This design was run with a modified .lib file in place of the original IHP SG13G2 PDK's. Gate delays, capacitances and power were changed (see the excerpt below), so these are not the results of the original IHP SG13G2. The PDK's .lef, .gds and wire RC files are unchanged.

===== src/rtl/mem_arbiter_if.sv =====
// Requester/RAM bus bundle for mem_arbiter: master is the arbiter side, slave the
// requesters plus RAM. Requester i owns bits [i] and [i*AW +: AW] of the vectors.
interface mem_arbiter_if #(
  parameter int unsigned NREQ = 2,
  parameter int unsigned AW   = 32
);
  logic [NREQ-1:0]    req_ren;
  logic [NREQ-1:0]    req_wen;
  logic [NREQ-1:0]    req_ll;
  logic [NREQ-1:0]    req_sc;
  logic [NREQ*AW-1:0] req_addr;
  logic [NREQ*AW-1:0] req_store;
  logic [NREQ-1:0]    req_ack;
  logic [AW-1:0]      req_load;
  logic               sc_ok;
  logic               ramREN;
  logic               ramWEN;
  logic [AW-1:0]      ramaddr;
  logic [AW-1:0]      ramstore;
  logic [AW-1:0]      ramload;
  logic               ram_ready;

  modport master (
    input  req_ren, req_wen, req_ll, req_sc, req_addr, req_store, ramload, ram_ready,
    output req_ack, req_load, sc_ok, ramREN, ramWEN, ramaddr, ramstore
  );

  modport slave (
    output req_ren, req_wen, req_ll, req_sc, req_addr, req_store, ramload, ram_ready,
    input  req_ack, req_load, sc_ok, ramREN, ramWEN, ramaddr, ramstore
  );
endinterface


===== src/rtl/mem_arbiter.sv =====
// Round-robin arbiter sharing one RAM port among NREQ requesters.
// Define ATOMIC_RSV_EN to add per-requester LL/SC link registers.
module mem_arbiter #(
  parameter int unsigned NREQ = 2,
  parameter int unsigned AW   = 32
) (
  input logic           CLK,
  input logic           nRST,
  mem_arbiter_if.master bus
);
  localparam int unsigned GW = $clog2(NREQ);

  typedef enum logic {IDLE, ACCESS} state_t;

  state_t          r_state, w_state_nxt;
  logic [GW-1:0]   r_gnt, w_gnt_nxt;
  logic [GW-1:0]   r_rr_ptr, w_rr_nxt;
  logic [GW-1:0]   w_sel, w_idx;
  logic            w_sel_found;
  logic [NREQ-1:0] w_req_pend;
  logic            w_ren, w_wen, w_pend;
  logic [AW-1:0]   w_addr, w_store;
  logic            w_done;
  logic            w_sc_fail;
  logic            w_sc_ok_done;

  assign w_req_pend = bus.req_ren | bus.req_wen;
  assign w_ren      = bus.req_ren[r_gnt];
  assign w_wen      = bus.req_wen[r_gnt];
  assign w_pend     = w_ren | w_wen;
  assign w_addr     = bus.req_addr[32'(r_gnt)*AW +: AW];
  assign w_store    = bus.req_store[32'(r_gnt)*AW +: AW];

  // Scan downward so the nearest pending index at or after rr_ptr is the last write.
  always_comb begin
    w_sel       = '0;
    w_idx       = '0;
    w_sel_found = 1'b0;
    for (int unsigned k = NREQ; k > 0; k--) begin
      w_idx = GW'((32'(r_rr_ptr) + k - 1) % NREQ);
      if (w_req_pend[w_idx]) begin
        w_sel       = w_idx;
        w_sel_found = 1'b1;
      end
    end
  end

`ifdef ATOMIC_RSV_EN
  logic [NREQ-1:0] r_link_v;
  logic [AW-1:0]   r_link_a [NREQ];
  logic            w_is_sc;

  assign w_is_sc      = w_wen & bus.req_sc[r_gnt];
  assign w_sc_fail    = w_is_sc & ~(r_link_v[r_gnt] && (r_link_a[r_gnt] == w_addr));
  assign w_sc_ok_done = w_is_sc;

  // Any completed write (including a passing SC) kills every link on that address.
  always_ff @(posedge CLK or negedge nRST) begin
    if (!nRST) begin
      r_link_v <= '0;
      for (int unsigned i = 0; i < NREQ; i++) r_link_a[i] <= '0;
    end else if (w_done && !w_sc_fail) begin
      if (w_wen) begin
        for (int unsigned i = 0; i < NREQ; i++)
          if (r_link_a[i] == w_addr) r_link_v[i] <= 1'b0;
      end else if (bus.req_ll[r_gnt]) begin
        r_link_v[r_gnt] <= 1'b1;
        r_link_a[r_gnt] <= w_addr;
      end
    end
  end
`else
  logic w_unused_rsv;

  assign w_unused_rsv = ^{bus.req_ll, bus.req_sc};
  assign w_sc_fail    = 1'b0;
  assign w_sc_ok_done = 1'b1;
`endif

  always_ff @(posedge CLK or negedge nRST) begin
    if (!nRST) begin
      r_state  <= IDLE;
      r_gnt    <= '0;
      r_rr_ptr <= '0;
    end else begin
      r_state  <= w_state_nxt;
      r_gnt    <= w_gnt_nxt;
      r_rr_ptr <= w_rr_nxt;
    end
  end

  always_comb begin
    w_state_nxt  = r_state;
    w_gnt_nxt    = r_gnt;
    w_rr_nxt     = r_rr_ptr;
    w_done       = 1'b0;
    bus.req_ack  = '0;
    bus.req_load = '0;
    bus.sc_ok    = 1'b0;
    bus.ramREN   = 1'b0;
    bus.ramWEN   = 1'b0;
    bus.ramaddr  = '0;
    bus.ramstore = '0;
    unique case (r_state)
      IDLE: begin
        if (w_sel_found) begin
          w_gnt_nxt   = w_sel;
          w_state_nxt = ACCESS;
        end
      end
      ACCESS: begin
        if (!w_pend) begin
          w_state_nxt = IDLE;
        end else if (w_sc_fail) begin
          w_done = 1'b1;
        end else begin
          bus.ramWEN   = w_wen;
          bus.ramREN   = w_ren & ~w_wen;
          bus.ramaddr  = w_addr;
          bus.ramstore = w_store;
          if (bus.ram_ready) begin
            w_done       = 1'b1;
            bus.req_load = bus.ramload;
            bus.sc_ok    = w_sc_ok_done;
          end
        end
        if (w_done) begin
          bus.req_ack = NREQ'(1) << r_gnt;
          w_rr_nxt    = (r_gnt == GW'(NREQ - 1)) ? '0 : r_gnt + 1'b1;
          w_state_nxt = IDLE;
        end
      end
      default: w_state_nxt = IDLE;
    endcase
  end
endmodule

===== src/flat_wrapper.sv =====
// flat-port wrapper written by rule: the top's interface ports become plain ports
module mem_arbiter_flat 
#(
  parameter int unsigned NREQ = 2,
  parameter int unsigned AW   = 32
)
  (CLK, nRST, bus_req_ren, bus_req_wen, bus_req_ll, bus_req_sc, bus_req_addr, bus_req_store, bus_ramload, bus_ram_ready, bus_req_ack, bus_req_load, bus_sc_ok, bus_ramREN, bus_ramWEN, bus_ramaddr, bus_ramstore);
  mem_arbiter_if #(.NREQ(NREQ), .AW(AW)) bus_i ();
  input logic CLK;
  input logic nRST;
  input wire logic [$bits(bus_i.req_ren)-1:0] bus_req_ren;
  input wire logic [$bits(bus_i.req_wen)-1:0] bus_req_wen;
  input wire logic [$bits(bus_i.req_ll)-1:0] bus_req_ll;
  input wire logic [$bits(bus_i.req_sc)-1:0] bus_req_sc;
  input wire logic [$bits(bus_i.req_addr)-1:0] bus_req_addr;
  input wire logic [$bits(bus_i.req_store)-1:0] bus_req_store;
  input wire logic [$bits(bus_i.ramload)-1:0] bus_ramload;
  input wire logic [$bits(bus_i.ram_ready)-1:0] bus_ram_ready;
  output wire logic [$bits(bus_i.req_ack)-1:0] bus_req_ack;
  output wire logic [$bits(bus_i.req_load)-1:0] bus_req_load;
  output wire logic [$bits(bus_i.sc_ok)-1:0] bus_sc_ok;
  output wire logic [$bits(bus_i.ramREN)-1:0] bus_ramREN;
  output wire logic [$bits(bus_i.ramWEN)-1:0] bus_ramWEN;
  output wire logic [$bits(bus_i.ramaddr)-1:0] bus_ramaddr;
  output wire logic [$bits(bus_i.ramstore)-1:0] bus_ramstore;
  assign bus_i.req_ren = bus_req_ren;
  assign bus_i.req_wen = bus_req_wen;
  assign bus_i.req_ll = bus_req_ll;
  assign bus_i.req_sc = bus_req_sc;
  assign bus_i.req_addr = bus_req_addr;
  assign bus_i.req_store = bus_req_store;
  assign bus_i.ramload = bus_ramload;
  assign bus_i.ram_ready = bus_ram_ready;
  assign bus_req_ack = bus_i.req_ack;
  assign bus_req_load = bus_i.req_load;
  assign bus_sc_ok = bus_i.sc_ok;
  assign bus_ramREN = bus_i.ramREN;
  assign bus_ramWEN = bus_i.ramWEN;
  assign bus_ramaddr = bus_i.ramaddr;
  assign bus_ramstore = bus_i.ramstore;
  mem_arbiter #(.NREQ(NREQ), .AW(AW)) u_core (.CLK(CLK), .nRST(nRST), .bus(bus_i));
endmodule

===== config.mk =====
export PLATFORM = ihp-sg13g2
export DESIGN_NAME = mem_arbiter_flat
export DESIGN_NICKNAME = d
export VERILOG_FILES = /design/src/rtl/mem_arbiter_if.sv /design/src/rtl/mem_arbiter.sv /design/src/flat_wrapper.sv
export SDC_FILE = /design/constraint.sdc
export NUM_CORES = 1
export LEC_CHECK = 0
export BUFFER_PORTS_ARGS = -buffer_cell sg13g2_buf_1
export CAP_MARGIN = 20
export CELL_PAD_IN_SITES_DETAIL_PLACEMENT = 1
export CELL_PAD_IN_SITES_GLOBAL_PLACEMENT = 2
export CORE_MARGIN = 20
export CORE_UTILIZATION = 17
export CTS_CLUSTER_DIAMETER = 200
export DETAILED_ROUTE_END_ITERATION = 10
export GPL_TIMING_DRIVEN = 0
export LIB_FILES = /design/modified/sg13g2_stdcell_typ_1p20V_25C.lib
export PLACE_DENSITY = 0.86
export SETUP_SLACK_MARGIN = 0.2
export SYNTH_ARGS = -nofsm -noshare
export SYNTH_HDL_FRONTEND = slang
export SYNTH_SLANG_ARGS = --single-unit

===== constraint.sdc =====
create_clock -name CLK -period 4.5 [get_ports CLK]
set_input_delay 1.35 -clock CLK [delete_from_list [all_inputs] [get_ports CLK]]
set_output_delay 1.35 -clock CLK [all_outputs]
set_load 0.02 [all_outputs]

===== ihp-sg13g2_excerpts/config.mk =====
# Some lines of ihp-sg13g2/config.mk
# The design's config.mk overrides what is set with ?=.
export DONT_USE_CELLS += \
sg13g2_lgcp_1 \
sg13g2_sighold \
sg13g2_slgcp_1 \
sg13g2_dfrbp_2
export MIN_ROUTING_LAYER    ?= Metal2
export MAX_ROUTING_LAYER    ?= Metal5

===== ihp-sg13g2_excerpts/tech.lef =====
# Some lines of ihp-sg13g2/lef/sg13g2_tech.lef
LAYER Metal2
  TYPE ROUTING ;
  DIRECTION VERTICAL ;
  PITCH 0.48 ;
  WIDTH 0.20 ;
END Metal2
LAYER Metal3
  TYPE ROUTING ;
  DIRECTION HORIZONTAL ;
  PITCH 0.42 ;
  WIDTH 0.20 ;
END Metal3
LAYER Metal4
  TYPE ROUTING ;
  DIRECTION VERTICAL ;
  PITCH 0.48 ;
  WIDTH 0.20 ;
END Metal4
LAYER Metal5
  TYPE ROUTING ;
  DIRECTION HORIZONTAL ;
  PITCH 0.42 ;
  WIDTH 0.20 ;
END Metal5
# Some lines of ihp-sg13g2/lef/sg13g2_stdcell.lef
SITE CoreSite
  CLASS CORE ;
  SIZE 0.48 BY 3.78 ;
END CoreSite

===== ihp-sg13g2_excerpts/setRC.tcl =====
# Some lines of ihp-sg13g2/setRC.tcl
# Resistance in kohm and capacitance in pF, per um of wire. Final timing uses extracted values instead.
set_layer_rc -layer Metal2 -resistance 2.53519E-03 -capacitance 1.69121E-04
set_layer_rc -layer Metal3 -resistance 1.54329E-03 -capacitance 1.82832E-04
set_layer_rc -layer Metal4 -resistance 6.31424E-04 -capacitance 1.66454E-04
set_layer_rc -layer Metal5 -resistance 6.84051E-04 -capacitance 8.57431E-05
set_wire_rc -signal -resistance 2.07259E-03 -capacitance 1.73072E-04
set_wire_rc -clock -resistance 2.48603E-03 -capacitance 1.44812E-04

===== ihp-sg13g2_excerpts/modified/cells.lib =====
/* Modified .lib (not the original IHP SG13G2 values) */
/* An excerpt, not the whole library; the values are the modified ones that the flow read. It holds,
   for a selection of cell families, the type with the most instances after synthesis (run 1). It
   also covers part of the worst setup path after layout (run 1). Some of that path's arcs have
   their delay table, with only the index points near the path's slews and loads. Further tables are
   examples, with their first few index points only. Other cells, attributes and tables are omitted.
   */
/* /design/modified/sg13g2_stdcell_typ_1p20V_25C.lib (modified) */
library (sg13g2_stdcell_typ_1p20V_25C) {
  delay_model : table_lookup;
  capacitive_load_unit (1,pf);
  leakage_power_unit : "1pW";
  time_unit : "1ns";
  voltage_unit : "1V";
  input_threshold_pct_fall : 50;
  input_threshold_pct_rise : 50;
  nom_voltage : 1.2;
  output_threshold_pct_fall : 50;
  output_threshold_pct_rise : 50;
  slew_lower_threshold_pct_fall : 20;
  slew_lower_threshold_pct_rise : 20;
  slew_upper_threshold_pct_fall : 80;
  slew_upper_threshold_pct_rise : 80;
  power_lut_template (POWER_7x7ds1) {
    variable_1 : input_transition_time;
    variable_2 : total_output_net_capacitance;
  }
  lu_table_template (TIMING_DELAY_7x7ds1) {
    variable_1 : input_net_transition;
    variable_2 : total_output_net_capacitance;
  }
  cell (sg13g2_a21oi_1) {
    area : 9.072;
    cell_leakage_power : 246.126;
    pin (Y) {
      direction : "output";
      function : "!((A1*A2)+B1)";
      max_capacitance : 0.3;
      timing () {
        related_pin : "A1";
        timing_sense : negative_unate;
        timing_type : combinational;
        cell_rise (TIMING_DELAY_7x7ds1) {
          index_1 ("0.0186, 0.0966, 0.174");
          index_2 ("0.001, 0.0234");
          values ( \
            "0.0520703, 0.19836", \
            "0.0806391, 0.23439", \
            "0.0962776, 0.264682" \
          );
        }
      }
      internal_power () {
        related_pin : "B1";
        rise_power (POWER_7x7ds1) {
          index_1 ("0.0186, 0.0966, 0.174");
          index_2 ("0.001, 0.0234");
          values ( \
            "0.00238116, 0.00285625", \
            "0.00231805, 0.00259201", \
            "0.00248156, 0.00251073" \
          );
        }
      }
    }
    pin (A1) {
      direction : "input";
      capacitance : 0.0030742;
      rise_capacitance : 0.00304564;
      fall_capacitance : 0.00310276;
    }
    pin (A2) {
      direction : "input";
      capacitance : 0.00311048;
      rise_capacitance : 0.00315774;
      fall_capacitance : 0.00306322;
    }
    pin (B1) {
      direction : "input";
      capacitance : 0.00293586;
      rise_capacitance : 0.00300778;
      fall_capacitance : 0.00286395;
    }
  }
  cell (sg13g2_and2_1) {
    area : 9.072;
    cell_leakage_power : 218.8;
    pin (X) {
      direction : "output";
      function : "(A*B)";
      max_capacitance : 0.3;
      timing () {
        related_pin : "A";
        timing_sense : positive_unate;
        timing_type : combinational;
        cell_rise (TIMING_DELAY_7x7ds1) {
          index_1 ("0.0186, 0.0966, 0.174");
          index_2 ("0.001, 0.0234, 0.039");
          values ( \
            "0.118673, 0.241797, 0.320025", \
            "0.176292, 0.301159, 0.379251", \
            "0.214104, 0.340449, 0.418946" \
          );
        }
      }
      internal_power () {
        related_pin : "B";
        rise_power (POWER_7x7ds1) {
          index_1 ("0.0186, 0.0966, 0.174");
          index_2 ("0.001, 0.0234");
          values ( \
            "0.00850252, 0.00894044", \
            "0.00823427, 0.00862629", \
            "0.0081854, 0.00851218" \
          );
        }
      }
    }
    pin (A) {
      direction : "input";
      capacitance : 0.00269511;
      rise_capacitance : 0.00269703;
      fall_capacitance : 0.00269318;
    }
    pin (B) {
      direction : "input";
      capacitance : 0.00268829;
      rise_capacitance : 0.00274487;
      fall_capacitance : 0.0026317;
    }
  }
  cell (sg13g2_buf_1) {
    area : 7.2576;
    cell_leakage_power : 138.999;
    pin (X) {
      direction : "output";
      function : "A";
      max_capacitance : 0.3;
      timing () {
        related_pin : "A";
        timing_sense : positive_unate;
        timing_type : combinational;
        cell_fall (TIMING_DELAY_7x7ds1) {
          index_1 ("0.0186, 0.0966, 0.174");
          index_2 ("0.001, 0.0234, 0.039");
          values ( \
            "0.06113, 0.125154, 0.165618", \
            "0.0991583, 0.164878, 0.205419", \
            "0.122288, 0.189618, 0.230286" \
          );
        }
      }
    }
    pin (A) {
      direction : "input";
      capacitance : 0.00255763;
      rise_capacitance : 0.00259078;
      fall_capacitance : 0.00252448;
    }
  }
  cell (sg13g2_buf_16) {
    area : 45.36;
    pin (X) {
      direction : "output";
      function : "A";
      max_capacitance : 4.8;
      timing () {
        related_pin : "A";
        timing_sense : positive_unate;
        timing_type : combinational;
        cell_rise (TIMING_DELAY_7x7ds1) {
          index_1 ("0.0186, 0.0966, 0.174");
          index_2 ("0.001, 0.3744");
          values ( \
            "0.0649247, 0.150733", \
            "0.108588, 0.19578", \
            "0.13691, 0.226441" \
          );
        }
      }
    }
    pin (A) {
      direction : "input";
      capacitance : 0.0192664;
      rise_capacitance : 0.0195895;
      fall_capacitance : 0.0189433;
    }
  }
  cell (sg13g2_buf_4) {
    area : 14.5152;
    pin (X) {
      direction : "output";
      function : "A";
      max_capacitance : 1.2;
      timing () {
        related_pin : "A";
        timing_sense : positive_unate;
        timing_type : combinational;
        cell_rise (TIMING_DELAY_7x7ds1) {
          index_1 ("0.0186, 0.0966");
          index_2 ("0.001, 0.0936, 0.156");
          values ( \
            "0.0822007, 0.169908, 0.220973", \
            "0.130572, 0.219651, 0.270451" \
          );
        }
      }
    }
    pin (A) {
      direction : "input";
      capacitance : 0.00418343;
      rise_capacitance : 0.0043609;
      fall_capacitance : 0.00400597;
    }
  }
  cell (sg13g2_dfrbpq_1) {
    area : 48.9888;
    cell_leakage_power : 750.459;
    pin (Q) {
      direction : "output";
      function : "IQ";
      max_capacitance : 0.3;
      timing () {
        related_pin : "CLK";
        timing_sense : non_unate;
        timing_type : rising_edge;
        cell_rise (TIMING_DELAY_7x7ds1) {
          index_1 ("0.0186, 0.0966, 0.174");
          index_2 ("0.001, 0.0234");
          values ( \
            "0.171943, 0.243712", \
            "0.213271, 0.285672", \
            "0.241507, 0.313775" \
          );
        }
      }
    }
    pin (CLK) {
      direction : "input";
      capacitance : 0.00340671;
      rise_capacitance : 0.0036523;
      fall_capacitance : 0.00312018;
    }
    pin (D) {
      direction : "input";
      capacitance : 0.00174613;
      rise_capacitance : 0.00173372;
      fall_capacitance : 0.00175856;
    }
    pin (RESET_B) {
      direction : "input";
      capacitance : 0.00625659;
      rise_capacitance : 0.00626881;
      fall_capacitance : 0.00624641;
    }
    ff (IQ,IQN) {
      clear : "RESET_B'";
      clocked_on : "CLK";
      next_state : "D";
    }
  }
  cell (sg13g2_inv_1) {
    area : 5.4432;
    cell_leakage_power : 121.596;
    pin (Y) {
      direction : "output";
      function : "!(A)";
      max_capacitance : 0.3;
      timing () {
        related_pin : "A";
        timing_sense : negative_unate;
        timing_type : combinational;
        cell_rise (TIMING_DELAY_7x7ds1) {
          index_1 ("0.0186, 0.0966, 0.174");
          index_2 ("0.001, 0.0234");
          values ( \
            "0.0203591, 0.0840479", \
            "0.0394351, 0.126105", \
            "0.0489647, 0.15942" \
          );
        }
      }
    }
    pin (A) {
      direction : "input";
      capacitance : 0.00326889;
      rise_capacitance : 0.00332789;
      fall_capacitance : 0.00320991;
    }
  }
  cell (sg13g2_mux2_1) {
    area : 18.144;
    cell_leakage_power : 517.312;
    pin (X) {
      direction : "output";
      function : "(!S*A0)+(S*A1)";
      max_capacitance : 0.3;
      timing () {
        related_pin : "A1";
        timing_sense : positive_unate;
        timing_type : combinational;
        cell_rise (TIMING_DELAY_7x7ds1) {
          index_1 ("0.0966, 0.174");
          index_2 ("0.001, 0.0234");
          values ( \
            "0.11543, 0.196259", \
            "0.139256, 0.222813" \
          );
        }
      }
    }
    pin (A0) {
      direction : "input";
      capacitance : 0.00291958;
      rise_capacitance : 0.00296416;
      fall_capacitance : 0.00287498;
    }
    pin (A1) {
      direction : "input";
      capacitance : 0.00302884;
      rise_capacitance : 0.00307325;
      fall_capacitance : 0.00298444;
    }
    pin (S) {
      direction : "input";
      capacitance : 0.00530283;
      rise_capacitance : 0.00535142;
      fall_capacitance : 0.00525423;
    }
  }
  cell (sg13g2_nand2_1) {
    area : 7.2576;
    cell_leakage_power : 102.369;
    pin (Y) {
      direction : "output";
      function : "!(A*B)";
      max_capacitance : 0.3;
      timing () {
        related_pin : "A";
        timing_sense : negative_unate;
        timing_type : combinational;
        cell_rise (TIMING_DELAY_7x7ds1) {
          index_1 ("0.0186, 0.0966");
          index_2 ("0.001, 0.0234");
          values ( \
            "0.0356673, 0.136371", \
            "0.0686178, 0.203335" \
          );
        }
      }
    }
    pin (A) {
      direction : "input";
      capacitance : 0.00253962;
      rise_capacitance : 0.00257632;
      fall_capacitance : 0.00250291;
    }
    pin (B) {
      direction : "input";
      capacitance : 0.00262075;
      rise_capacitance : 0.00272451;
      fall_capacitance : 0.00251698;
    }
  }
  cell (sg13g2_nor2_2) {
    area : 10.8864;
    pin (Y) {
      direction : "output";
      function : "!(A+B)";
      max_capacitance : 0.3;
      timing () {
        related_pin : "A";
        timing_sense : negative_unate;
        timing_type : combinational;
        cell_rise (TIMING_DELAY_7x7ds1) {
          index_1 ("0.0186, 0.0966");
          index_2 ("0.001, 0.0234, 0.039");
          values ( \
            "0.0638193, 0.172049, 0.245527", \
            "0.10162, 0.221775, 0.296543" \
          );
        }
      }
    }
    pin (A) {
      direction : "input";
      capacitance : 0.00696398;
      rise_capacitance : 0.00690912;
      fall_capacitance : 0.00701885;
    }
    pin (B) {
      direction : "input";
      capacitance : 0.00672518;
      rise_capacitance : 0.00690134;
      fall_capacitance : 0.00654901;
    }
  }
  cell (sg13g2_nor3_1) {
    area : 9.072;
    cell_leakage_power : 131.216;
    pin (Y) {
      direction : "output";
      function : "!(A+B+C)";
      max_capacitance : 0.3;
      internal_power () {
        related_pin : "C";
        rise_power (POWER_7x7ds1) {
          index_1 ("0.0186, 0.0966, 0.174");
          index_2 ("0.001, 0.0234");
          values ( \
            "0.00237024, 0.00263097", \
            "0.00226253, 0.00245979", \
            "0.0023565, 0.00241529" \
          );
        }
      }
    }
    pin (A) {
      direction : "input";
      capacitance : 0.00361318;
      rise_capacitance : 0.00356416;
      fall_capacitance : 0.00366218;
    }
    pin (B) {
      direction : "input";
      capacitance : 0.00362671;
      rise_capacitance : 0.00361518;
      fall_capacitance : 0.00363826;
    }
    pin (C) {
      direction : "input";
      capacitance : 0.00347851;
      rise_capacitance : 0.00357142;
      fall_capacitance : 0.00338561;
    }
  }
  cell (sg13g2_nor3_2) {
    area : 16.3296;
    pin (Y) {
      direction : "output";
      function : "!(A+B+C)";
      max_capacitance : 0.6;
      timing () {
        related_pin : "B";
        timing_sense : negative_unate;
        timing_type : combinational;
        cell_fall (TIMING_DELAY_7x7ds1) {
          index_1 ("0.0966, 0.174, 0.3294");
          index_2 ("0.001, 0.0468");
          values ( \
            "0.0858803, 0.203973", \
            "0.110316, 0.261948", \
            "0.142873, 0.349546" \
          );
        }
      }
    }
    pin (A) {
      direction : "input";
      capacitance : 0.00691163;
      rise_capacitance : 0.00683269;
      fall_capacitance : 0.00699056;
    }
    pin (B) {
      direction : "input";
      capacitance : 0.00690216;
      rise_capacitance : 0.00690018;
      fall_capacitance : 0.00690413;
    }
    pin (C) {
      direction : "input";
      capacitance : 0.00668622;
      rise_capacitance : 0.00689178;
      fall_capacitance : 0.00648065;
    }
  }
  cell (sg13g2_o21ai_1) {
    area : 9.072;
    cell_leakage_power : 130.439;
    pin (Y) {
      direction : "output";
      function : "!((A1+A2)*B1)";
      max_capacitance : 0.3;
      timing () {
        related_pin : "A1";
        timing_sense : negative_unate;
        timing_type : combinational;
        cell_rise (TIMING_DELAY_7x7ds1) {
          index_1 ("0.0186, 0.0966, 0.174");
          index_2 ("0.001, 0.0234");
          values ( \
            "0.0701836, 0.234808", \
            "0.100116, 0.268834", \
            "0.119578, 0.297953" \
          );
        }
      }
    }
    pin (A1) {
      direction : "input";
      capacitance : 0.00384357;
      rise_capacitance : 0.00394917;
      fall_capacitance : 0.00373797;
    }
    pin (A2) {
      direction : "input";
      capacitance : 0.00380828;
      rise_capacitance : 0.0040214;
      fall_capacitance : 0.00359517;
    }
    pin (B1) {
      direction : "input";
      capacitance : 0.00365898;
      rise_capacitance : 0.00376157;
      fall_capacitance : 0.00355639;
    }
  }
  cell (sg13g2_or2_1) {
    area : 9.072;
    cell_leakage_power : 212.556;
    pin (X) {
      direction : "output";
      function : "(A+B)";
      max_capacitance : 0.3;
      timing () {
        related_pin : "A";
        timing_sense : positive_unate;
        timing_type : combinational;
        cell_rise (TIMING_DELAY_7x7ds1) {
          index_1 ("0.0186, 0.0966");
          index_2 ("0.001, 0.0234");
          values ( \
            "0.0552394, 0.119894", \
            "0.0916598, 0.156827" \
          );
        }
      }
    }
    pin (A) {
      direction : "input";
      capacitance : 0.00249344;
      rise_capacitance : 0.00248389;
      fall_capacitance : 0.00250297;
    }
    pin (B) {
      direction : "input";
      capacitance : 0.00232009;
      rise_capacitance : 0.00237245;
      fall_capacitance : 0.00226772;
    }
  }
}

(results with the modified .lib)
The excerpt's cells in the synthesized netlist (run 1)
instances and area
  cell             number  total area (µm²)
  nor3_1           77      698.5
  a21oi_1          67      607.8
  and2_1           65      589.7
  nand2_1          35      254.0
  buf_1            21      152.4
  nor3_2           20      326.6
  buf_4            8       116.1
  o21ai_1          5       45.4
  dfrbpq_1         3       147.0
  buf_16           2       90.7
  nor2_2           2       21.8
  or2_1            2       18.1
  inv_1            2       10.9
  mux2_1           1       18.1
  other types (7)  16      203.2
  all cells        326     3300.4

Slew, load and delay along the final worst setup path (run 1)
With extracted wires. A load is pins plus wire; the timer also models wire resistance, so a delay can differ from the table's value at that load.

start of the path
  kind = in2out
  arrival at the input port = 1.3500 ns

arcs
  cell    timing arc  edges         wire delay to the input (ns)  input slew (ns)  load capacitance (pF)  cell delay (ns)  output arrival (ns)
  buf_1   A -> X      fall -> fall  0.0001                        0.0002           0.0185                 0.1016           1.4517
  nor2_2  A -> Y      fall -> rise  0.0003                        0.0753           0.0123                 0.1503           1.6023
  mux2_1  A1 -> X     rise -> rise  0.0001                        0.1178           0.0048                 0.1359           1.7382
  buf_4   A -> X      rise -> rise  0.0000                        0.0448           0.0685                 0.1620           1.9003
  buf_8   A -> X      rise -> rise  0.0010                        0.0962           0.0198                 0.1171           2.0184
  buf_4   A -> X      rise -> rise  0.0000                        0.0309           0.0830                 0.1662           2.1846
  buf_16  A -> X      rise -> rise  0.0027                        0.1131           0.0207                 0.1192           2.3066
  buf_2   A -> X      rise -> rise  0.0002                        0.0274           0.0668                 0.1836           2.4903
  nor3_2  B -> Y      rise -> fall  0.0008                        0.1650           0.0067                 0.1259           2.6170
  buf_1   A -> X      fall -> fall  0.0001                        0.1250           0.0265                 0.1817           2.7988

at the end point
  arrival = 2.7994 ns
  data required time = 3.1500 ns
  setup slack = 0.3506 ns

(results with the modified .lib)
==> impl_metrics.py, run 1 <==
metrics = {
    "sta": {
        "max-slew-margin-rel_pct": 87.1,
        "tightestPinTransition_ns": 0.324,
        "fin_ws_ns": 0.351,
        "finalSetupTns_ns": 0,
        "fmax_mhz": 241,
        "setup_viol": 0,
        "period_minus_slack_ns": 4.15,
        "rsz0062_at_grt": "no",
        "finClkSkew_ns": 0.000353,
        "drv_fanout": 0,
        "hold_violations": 0,
        "slew_violations": 0,
        "min_period_over_period_pct": 92.2,
    },
    "min_path": {
        "min_path_type": "reg2reg",
        "hold_depth": 2,
    },
    "routing": {
        "wl_per_cell_um": 31.2,
        "drt_pass1_iterations": 4,
        "wl_um": 19900,
        "dr_wl_metal4_um": 314,
        "drt_iter0_markers": 211,
        "wl_metal2_um": 10800,
        "route.metal3.wl_um": 8810,
        "final_antenna_net_count": 0,
        "vias": 3354,
        "avgViaCountPerCell": 5.26,
        "drc": 0,
    },
    "yosys": {
        "ys_ff_latch": 3,
        "syn_area_sq_um": 3300,
        "synthesis.nets": 497,
        "ys_warn_count": 1,
        "ys_seq_area_share_pct": 4.45,
        "synthCells": 326,
        "avgSynthCellArea_sq_um": 10.1,
        "ys_types": 21,
    },
    "floorplanning": {
        "taps": 0,
        "dieArea_sq_um": 32200,
        "ios": 272,
        "die_x_um": 179,
        "fp-row-count": 36,
        "die_h_um": 179,
        "core_sq_um": 18900,
        "initial_core_util_pct": 17.5,
    },
    "clock_network": {
        "worstSkewPairLatency_ns": 0.14,
        "cts.clk_slew.worst_paths_ns": 0.02,
        "cts_tree": "built",
        "cts-root-buf": "buf_8",
        "cts_buffer_depth": 2,
        "cts_sinks": 3,
        "cts_hold_buf": 0,
        "htreeDepth": 1,
        "cts_buffers": 3,
    },
    "critical_path": {
        "cp.required_ns": 3.15,
        "crit_path_max_fanout": 8,
        "criticalPathCategory": "in2out",
        "cp-end-kind": "output port",
        "crit_slowest_cell": "buf_2",
        "r2r_cells": 7,
        "critPathLaunchType": "input pin",
        "worstPathArrival_ns": 2.80,
        "slowest_delay_ns": 0.18,
        "crit_chain": "buf_1 -> nor2_2 -> mux2_1 -> buf_4 -> buf_8 -> buf_4 -> buf_16 -> buf_2 -> nor3_2 -> buf_1",
    },
    "placed_design": {
        "dp_cells": 632,
        "gp_congestion": 0.625,
        "pre_cts_ws_ns": -0.151,
        "placed_area_sq_um": 5520,
        "io_buffers": 267,
        "dp.final_hpwl_um": 18000,
    },
    "global_route": {
        "grt.total_usage_pct": 7.93,
        "grt_pass1_vias": 3569,
        "globalRouteOverflowTotal": 0,
        "antenna_found_initial": 0,
        "grt_pass1_wl_um": 28100,
        "grt_max_degree": 9,
    },
    "layout": {
        "utilization_pct": 29.8,
        "design_area_sq_um": 5620,
        "area_growth_syn_to_layout_pct": 70.4,
        "antennaDiodeCount": 0,
        "most-common-layout-cells": "buf_1, nor3_1, a21oi_1",
        "drive_gt1_share_pct": 7.52,
        "final_common_cell": "buf_1",
        "nets": 810,
        "final_cells": 638,
    },
    "power_and_ir_drop": {
        "vdd.ir_drop.worst_uv": 1060,
        "p_per_area_nw_per_um2": 179,
        "leakage_nw": 1450,
    },
    "outcome": {
        "outcome": "completed",
    },
    "flow_run": {
        "cap_viol_max_count": 0,
    },
}
## worst paths after layout
kind,start,slack [ns],endpoint
hold / removal,u_core.r_rr_ptr,0.38,u_core.r_rr_ptr
setup / recovery,bus_req_wen[0],0.35,bus_ramstore[10]
hold reg to reg,u_core.r_rr_ptr,0.38,u_core.r_rr_ptr
max in group asynchronous,nRST,2.98,u_core.r_gnt
min in group asynchronous,nRST,1.49,u_core.r_state
setup reg to reg,u_core.r_gnt,3.13,u_core.r_gnt
## per-stage QoR
step / total power, mW / hold slack (ns)
after floorplan: 0.622 / 0.317
after global routing: 1.10 / 0.404
after detailed placement: 0.955 / 0.359
after global placement: 0.877 / 0.329
after CTS: 1.02 / 0.367
final: 1.00 / 0.378
## critical path: cells and delay by family
kind	cells	cell delay, ns
buffers and inverters	7	1.03
AND/OR/NAND/NOR	2	0.28
multiplexers	1	0.14
## metal layers
metal	global-route usage, %	vias up	share of wire, %
Metal3	12.3	53	44
Metal5	0	-	0
Metal1	-	1747	-
Metal2	20.2	1554	54
Metal4	0.0855	0	1.6
## cells in the mapped netlist (all sizes together)
| cell type | count | area share, % |
|---|---|---|
| and2 | 65 | 18 |
| o21ai | 5 | 1.4 |
| a21o | 1 | 0.38 |
| nor4 | 2 | 0.66 |
| nand2 | 35 | 7.7 |
| nor2 | 3 | 0.88 |
| nor3 | 97 | 31 |
| mux2 | 1 | 0.55 |
| or2 | 2 | 0.55 |
| buf | 40 | 15 |
| a21oi | 67 | 18 |
| dfrbpq | 3 | 4.5 |
| inv | 3 | 0.66 |
| nand3b | 2 | 0.77 |
## where the power goes
group	internal, mW	switching (mW)
Combinational	0.305	0.594
Sequential	0.0388	0.00628
Clock	0.0434	0.0157
## flip-flops by register name (all words and copies together) (netlist names)
name / cells
u_core.r_state: 1
u_core.r_gnt: 1
u_core.r_rr_ptr: 1
## cell type report
class | count | area (sq um)
Clock buffer | 3 | 70.8
Clock inverter | 1 | 5.44
Multi-Input combinational cell | 280 | 2650
Inverter | 3 | 21.8
Buffer | 40 | 484
Fill cell | 1605 | 13300
Timing Repair Buffer | 308 | 2250
Sequential cell | 3 | 147
## cell families (layout without fill, tap and decap cells)
logic type	count (synthesis)	count (layout)	share of synthesized area, %
buffers and inverters	43	355	15.3
AND/OR/NAND/NOR	206	206	59.5
AO/OA/AOI/OAI	73	73	20.2
multiplexers	1	1	0.550
flip-flops	3	3	4.45
## repair_timing
action                     4_1_cts  5_1_grt
hold endpoints to repair         0        0
pin swaps                        2        0
setup buffers                    2        0
gates resized for setup          3        1
setup endpoints to repair       16       16
(Power assumes the default switching activity.)
==> run 2, diff against run 1 <==
--- a/constraint.sdc
+++ b/constraint.sdc
@@ -3,2 +3,2 @@
 set_output_delay 1.35 -clock CLK [all_outputs]
-set_load 0.02 [all_outputs]
+set_load 0.1 [all_outputs]
(results with the modified .lib)
==> run 2 against run 1 <==
  * First-iteration DRC count down 22%
  * Design area up 14%
  * Clock skew up 0.00090 ns
  * Final cell count unchanged
  * Core utilization up 4.1 points
  * Clock power down 2%
  * Global-route usage down 0.059 points
==> impl_metrics.py, run 2 (synthesized netlist as in run 1, its figures left out) <==
metrics = {
    "clock_network": {
        "cts_tree": "built",
        "htreeDepth": 1,
        "cts-root-buf": "buf_8",
        "cts_buffer_depth": 2,
        "cts.clk_slew.worst_paths_ns": 0.02,
        "worstSkewPairLatency_ns": 0.14,
        "cts_buffers": 3,
        "cts_hold_buf": 0,
        "cts_sinks": 3,
    },
    "critical_path": {
        "criticalPathCategory": "in2out",
        "path_buf_inv": 5,
        "critPathLaunchType": "input pin",
        "worstPathArrival_ns": 2.87,
        "crit_chain": "buf_1 -> nor2_2 -> mux2_1 -> buf_4 -> buf_4 -> buf_1 -> nor3_2 -> buf_1",
        "r2r_slack_ns": 3.14,
        "setup.worst_path.start": "bus_req_wen[0]",
        "cp.required_ns": 3.15,
        "crit_path_max_fanout": 8,
        "timing.rr.start": "u_core.r_gnt",
        "slowest_delay_ns": 0.45,
        "crit_slowest_cell": "buf_1",
        "cp-end-kind": "output port",
        "cp_top_family": "buffers and inverters",
        "cpMostUsedCell": "buf_1",
    },
    "floorplanning": {
        "dieArea_sq_um": 32200,
        "core_sq_um": 18900,
        "fp-row-count": 36,
        "die_h_um": 179,
        "die_x_um": 179,
        "ios": 272,
        "taps": 0,
        "initial_core_util_pct": 17.5,
    },
    "min_path": {
        "min_path_type": "reg2reg",
        "hold_path_startpoint": "u_core.r_rr_ptr",
    },
    "power_and_ir_drop": {
        "p_total_mw": 1.79,
        "p_per_area_nw_per_um2": 280,
        "vdd.ir_drop.worst_uv": 2380,
        "leakage_nw": 1380,
    },
    "routing": {
        "vias": 3316,
        "wl_um": 20300,
        "drt_iter0_markers": 164,
        "drt_pass1_iterations": 4,
        "final_antenna_net_count": 0,
        "wl_per_cell_um": 31.7,
        "avgViaCountPerCell": 5.20,
        "drc": 0,
    },
    "layout": {
        "design_area_sq_um": 6400,
        "most-common-layout-cells": "buf_1, nor3_2, a21oi_1",
        "drive_gt1_share_pct": 27.9,
        "final_cells": 638,
        "final_common_cell": "buf_1",
        "area_growth_syn_to_layout_pct": 94.1,
        "nets": 810,
        "reg_top3": "u_core.r_gnt x1, u_core.r_rr_ptr x1, u_core.r_state x1",
        "antennaDiodeCount": 0,
        "utilization_pct": 33.9,
    },
    "sta": {
        "rsz0062_at_grt": "no",
        "finClkSkew_ns": 0.00125,
        "tightestPinTransition_ns": 0.529,
        "setup_viol": 0,
        "hold_violations": 0,
        "drv_fanout": 0,
        "finalSetupTns_ns": 0,
        "min_period_over_period_pct": 93.8,
        "fin_ws_ns": 0.279,
        "fmax_mhz": 237,
        "timing.hold.ws_ns": 0.371,
        "slew_violations": 0,
        "max-slew-margin-rel_pct": 78.9,
        "period_minus_slack_ns": 4.22,
    },
    "global_route": {
        "grt_pass1_vias": 3479,
        "globalRouteOverflowTotal": 0,
        "grt_pass1_wl_um": 27700,
        "grt_max_degree": 9,
        "antenna_found_initial": 0,
        "grt.total_usage_pct": 7.87,
    },
    "placed_design": {
        "io_buffers": 267,
        "pre_cts_ws_ns": -0.447,
        "dp.final_hpwl_um": 18000,
        "gp_congestion": 0.612,
        "dp_cells": 632,
        "placed_area_sq_um": 6070,
    },
    "flow_run": {
        "cap_viol_max_count": 0,
    },
    "outcome": {
        "outcome": "completed",
    },
}
-- run 2: worst paths after layout --
path | endpoint | depth (start not counted)
min in group asynchronous | u_core.r_gnt | 1
max in group asynchronous | u_core.r_rr_ptr | 1
setup reg to reg | u_core.r_state | 7
hold reg to reg | u_core.r_rr_ptr | 2
hold / removal | u_core.r_rr_ptr | 2
setup / recovery | bus_req_load[29] | 8
-- run 2: layer usage --
metal,track usage (%),up-vias,share of wire (%),routed length [um]
Metal3,11.2,34,42,8450
Metal2,21.4,1530,57,11600
Metal1,-,1752,-,-
Metal5,0,-,0,0
Metal4,0,0,0.92,187
-- run 2: final cells by class --
cell class | instances | area (sq um)
Buffer | 40 | 484
Sequential cell | 3 | 147
Fill cell | 1558 | 12500
Timing Repair Buffer | 308 | 2480
Clock inverter | 1 | 5.44
Clock buffer | 3 | 70.8
Multi-Input combinational cell | 280 | 3200
Inverter | 3 | 21.8
-- run 2: worst min-delay path: cells and delay by family, from the launching register on --
| family | cells | cell delay (ns) |
|---|---|---|
| DFF | 1 | 0.21 |
| AOI/OAI and AO/OA | 2 | 0.12 |
-- run 2: repair_timing --
| action | in CTS | in global routing |
|---|---|---|
| setup buffers | 2 | 0 |
| gates resized for setup | 37 | 42 |
| pin swaps | 2 | 1 |
| setup endpoints to repair | 81 | 42 |
-- run 2: power by group --
| part | internal [mW] | switching (mW) |
|---|---|---|
| combinational | 0.375 | 1.32 |
| clock | 0.0434 | 0.0145 |
| sequential | 0.0388 | 0.00640 |
==> run 3, diff against run 2 <==
Clock period 4.5 ns to 5.3 ns, I/O delays scaled along.
(results with the modified .lib)
==> run 3 against run 2 <==
  * Non-clock buffer count shrank 2
  * Clock skew is essentially flat
  * Sequential cell count is the same
  * Worst setup slack gained 0.082 ns
  * Power shrank 18%
  * Combinational power shrank 18%
  * Register-to-register slack gained 0.80 ns
  * Wire length shrank 1.5%
  * Final cell count shrank 0.31%
  * Via count shrank 0.48%
  * First-iteration DRC count shrank 15%
==> impl_metrics.py, run 3 (synthesized netlist as in run 1, its figures left out) <==
metrics = {
    "critical_path": {
        "worstPathArrival_ns": 3.35,
        "crit_slowest_cell": "buf_2",
        "criticalPathCategory": "in2out",
        "cp.required_ns": 3.71,
        "crit_chain": "buf_1 -> nor2_2 -> mux2_1 -> buf_4 -> buf_8 -> buf_2 -> buf_16 -> buf_2 -> nor3_2 -> buf_2",
        "critPathLaunchType": "input pin",
        "path_buf_inv": 7,
        "cpMostUsedCell": "buf_2",
        "cp-end-kind": "output port",
        "cp_top_family": "buffers and inverters",
        "crit_path_max_fanout": 8,
        "slowest_delay_ns": 0.27,
    },
    "flow_run": {
        "cap_viol_max_count": 0,
    },
    "clock_network": {
        "cts_buffers": 3,
        "cts_hold_buf": 0,
        "cts-root-buf": "buf_8",
        "cts.clk_slew.worst_paths_ns": 0.02,
        "htreeDepth": 1,
        "cts_sinks": 3,
        "worstSkewPairLatency_ns": 0.14,
        "cts_tree": "built",
        "cts_buffer_depth": 2,
        "post-cts-setup-buffers": 0,
    },
    "global_route": {
        "grtUsagemetal3_pct": 11.3,
        "grt_pass1_wl_um": 27600,
        "grt_use_metal2_pct": 21.2,
        "antenna_found_initial": 0,
        "grt_max_degree": 9,
        "globalRouteOverflowTotal": 0,
        "busiest_layer": "Metal2",
        "grt_pass1_vias": 3478,
        "use_metal4_pct": 0,
        "grt.total_usage_pct": 7.82,
    },
    "floorplanning": {
        "taps": 0,
        "fp-row-count": 36,
        "initial_core_util_pct": 17.5,
        "dieArea_sq_um": 32200,
        "die_h_um": 179,
        "die_x_um": 179,
        "ios": 272,
        "core_sq_um": 18900,
    },
    "layout": {
        "fill_cells": 1563,
        "drive_gt1_share_pct": 22.0,
        "reg_top3": "u_core.r_gnt x1, u_core.r_rr_ptr x1, u_core.r_state x1",
        "final_common_cell": "buf_1",
        "most-common-layout-cells": "buf_1, nor3_2, a21oi_1",
        "area_growth_syn_to_layout_pct": 87.4,
        "utilization_pct": 32.8,
        "seq_area_sq_um": 147,
        "design_area_sq_um": 6180,
        "antennaDiodeCount": 0,
        "nets": 808,
        "multi_input_area_sq_um": 3200,
    },
    "power_and_ir_drop": {
        "p_sw_share_pct": 76.2,
        "power_frac_comb_pct": 94.0,
        "vdd.ir_drop.worst_uv": 2710,
        "p_total_mw": 1.48,
        "clkPwrFrac_pct": 3.4,
        "power.switching_mw": 1.13,
        "leakage_nw": 1400,
        "power_frac_seq_pct": 2.6,
        "p_int_uw": 350,
        "p_per_area_nw_per_um2": 239,
    },
    "sta": {
        "setup_viol": 0,
        "rsz0062_at_grt": "no",
        "max-slew-margin-rel_pct": 78.9,
        "hold_violations": 0,
        "finClkSkew_ns": 0.00125,
        "fmax_mhz": 202,
        "period_minus_slack_ns": 4.94,
        "tightestPinTransition_ns": 0.529,
        "finalSetupTns_ns": 0,
        "min_period_over_period_pct": 93.2,
        "drv_fanout": 0,
        "timing.hold.ws_ns": 0.370,
        "slew_violations": 0,
    },
    "routing": {
        "final_antenna_net_count": 0,
        "drt_iter0_markers": 140,
        "drt_pass1_iterations": 4,
        "vias": 3300,
        "avgViaCountPerCell": 5.19,
        "wl_um": 19900,
        "wl_per_cell_um": 31.4,
        "drc": 0,
    },
    "outcome": {
        "outcome": "completed",
    },
    "placed_design": {
        "gp_congestion": 0.612,
        "io_buffers": 267,
        "dp.final_hpwl_um": 18000,
        "placed_area_sq_um": 6070,
    },
    "min_path": {
        "min_path_type": "reg2reg",
    },
}
[run 3: repair_timing]
item | in CTS | in global routing
setup endpoints to repair | 16 | 16
cloned | 0 | 0
gates resized for setup | 17 | 2
[run 3: final timing paths]
path / start / to / slack [ns] / depth (start not counted)
worst max-delay path: bus_req_wen[0] / bus_ramstore[11] / 0.36 / 10
worst min-delay path: u_core.r_rr_ptr / u_core.r_rr_ptr / 0.37 / 2
worst max register to register: u_core.r_gnt / u_core.r_state / 3.94 / 7
worst min register to register: u_core.r_rr_ptr / u_core.r_rr_ptr / 0.37 / 2
max in group asynchronous: nRST / u_core.r_rr_ptr / 3.57 / 1
min in group asynchronous: nRST / u_core.r_gnt / 1.71 / 1
[run 3: worst reg2reg max path, delay by kind of cell, from the launching register on]
kind                   cells  stage delay (ns)
buffers and inverters      5             0.75
AO/OA/AOI/OAI              1             0.11
flip-flops                 1             0.21
multiplexers               1             0.14
[run 3: power groups by stage]
stage,clock [mW],sequential [mW],combinational [mW]
6_report,0.0504,0.0382,1.39
5_1_grt,0.0515,0.0389,1.47
4_1_cts,0.0497,0.0381,1.40
3_5_place_dp,0,0.0383,1.39
3_3_place_gp,0,0.0379,1.33
2_1_floorplan,0,0.0370,1.12
[run 3: per-stage QoR]
stage	setup WS [ns]	std cells
floorplan	0.0290	326
global placement	0.716	593
detailed placement	-0.127	632
CTS	0.205	636
global route	0.247	636
finish	0.361	636
[run 3: area by class of cell]
type / count / share of cell area (%)
clock buffer: 3 / 1.14
sequential: 3 / 2.38
clock inverter: 1 / 0.0880
inverter: 3 / 0.352
buffer: 40 / 7.83
timing repair buffer: 306 / 36.5
multi-input combinational: 280 / 51.7
[run 3: metal layers]
metal / share of wire [%] / routed length [um]
Metal2: 56 / 11300
Metal3: 42 / 8410
Metal4: 1.4 / 276
Metal5: 0 / 0
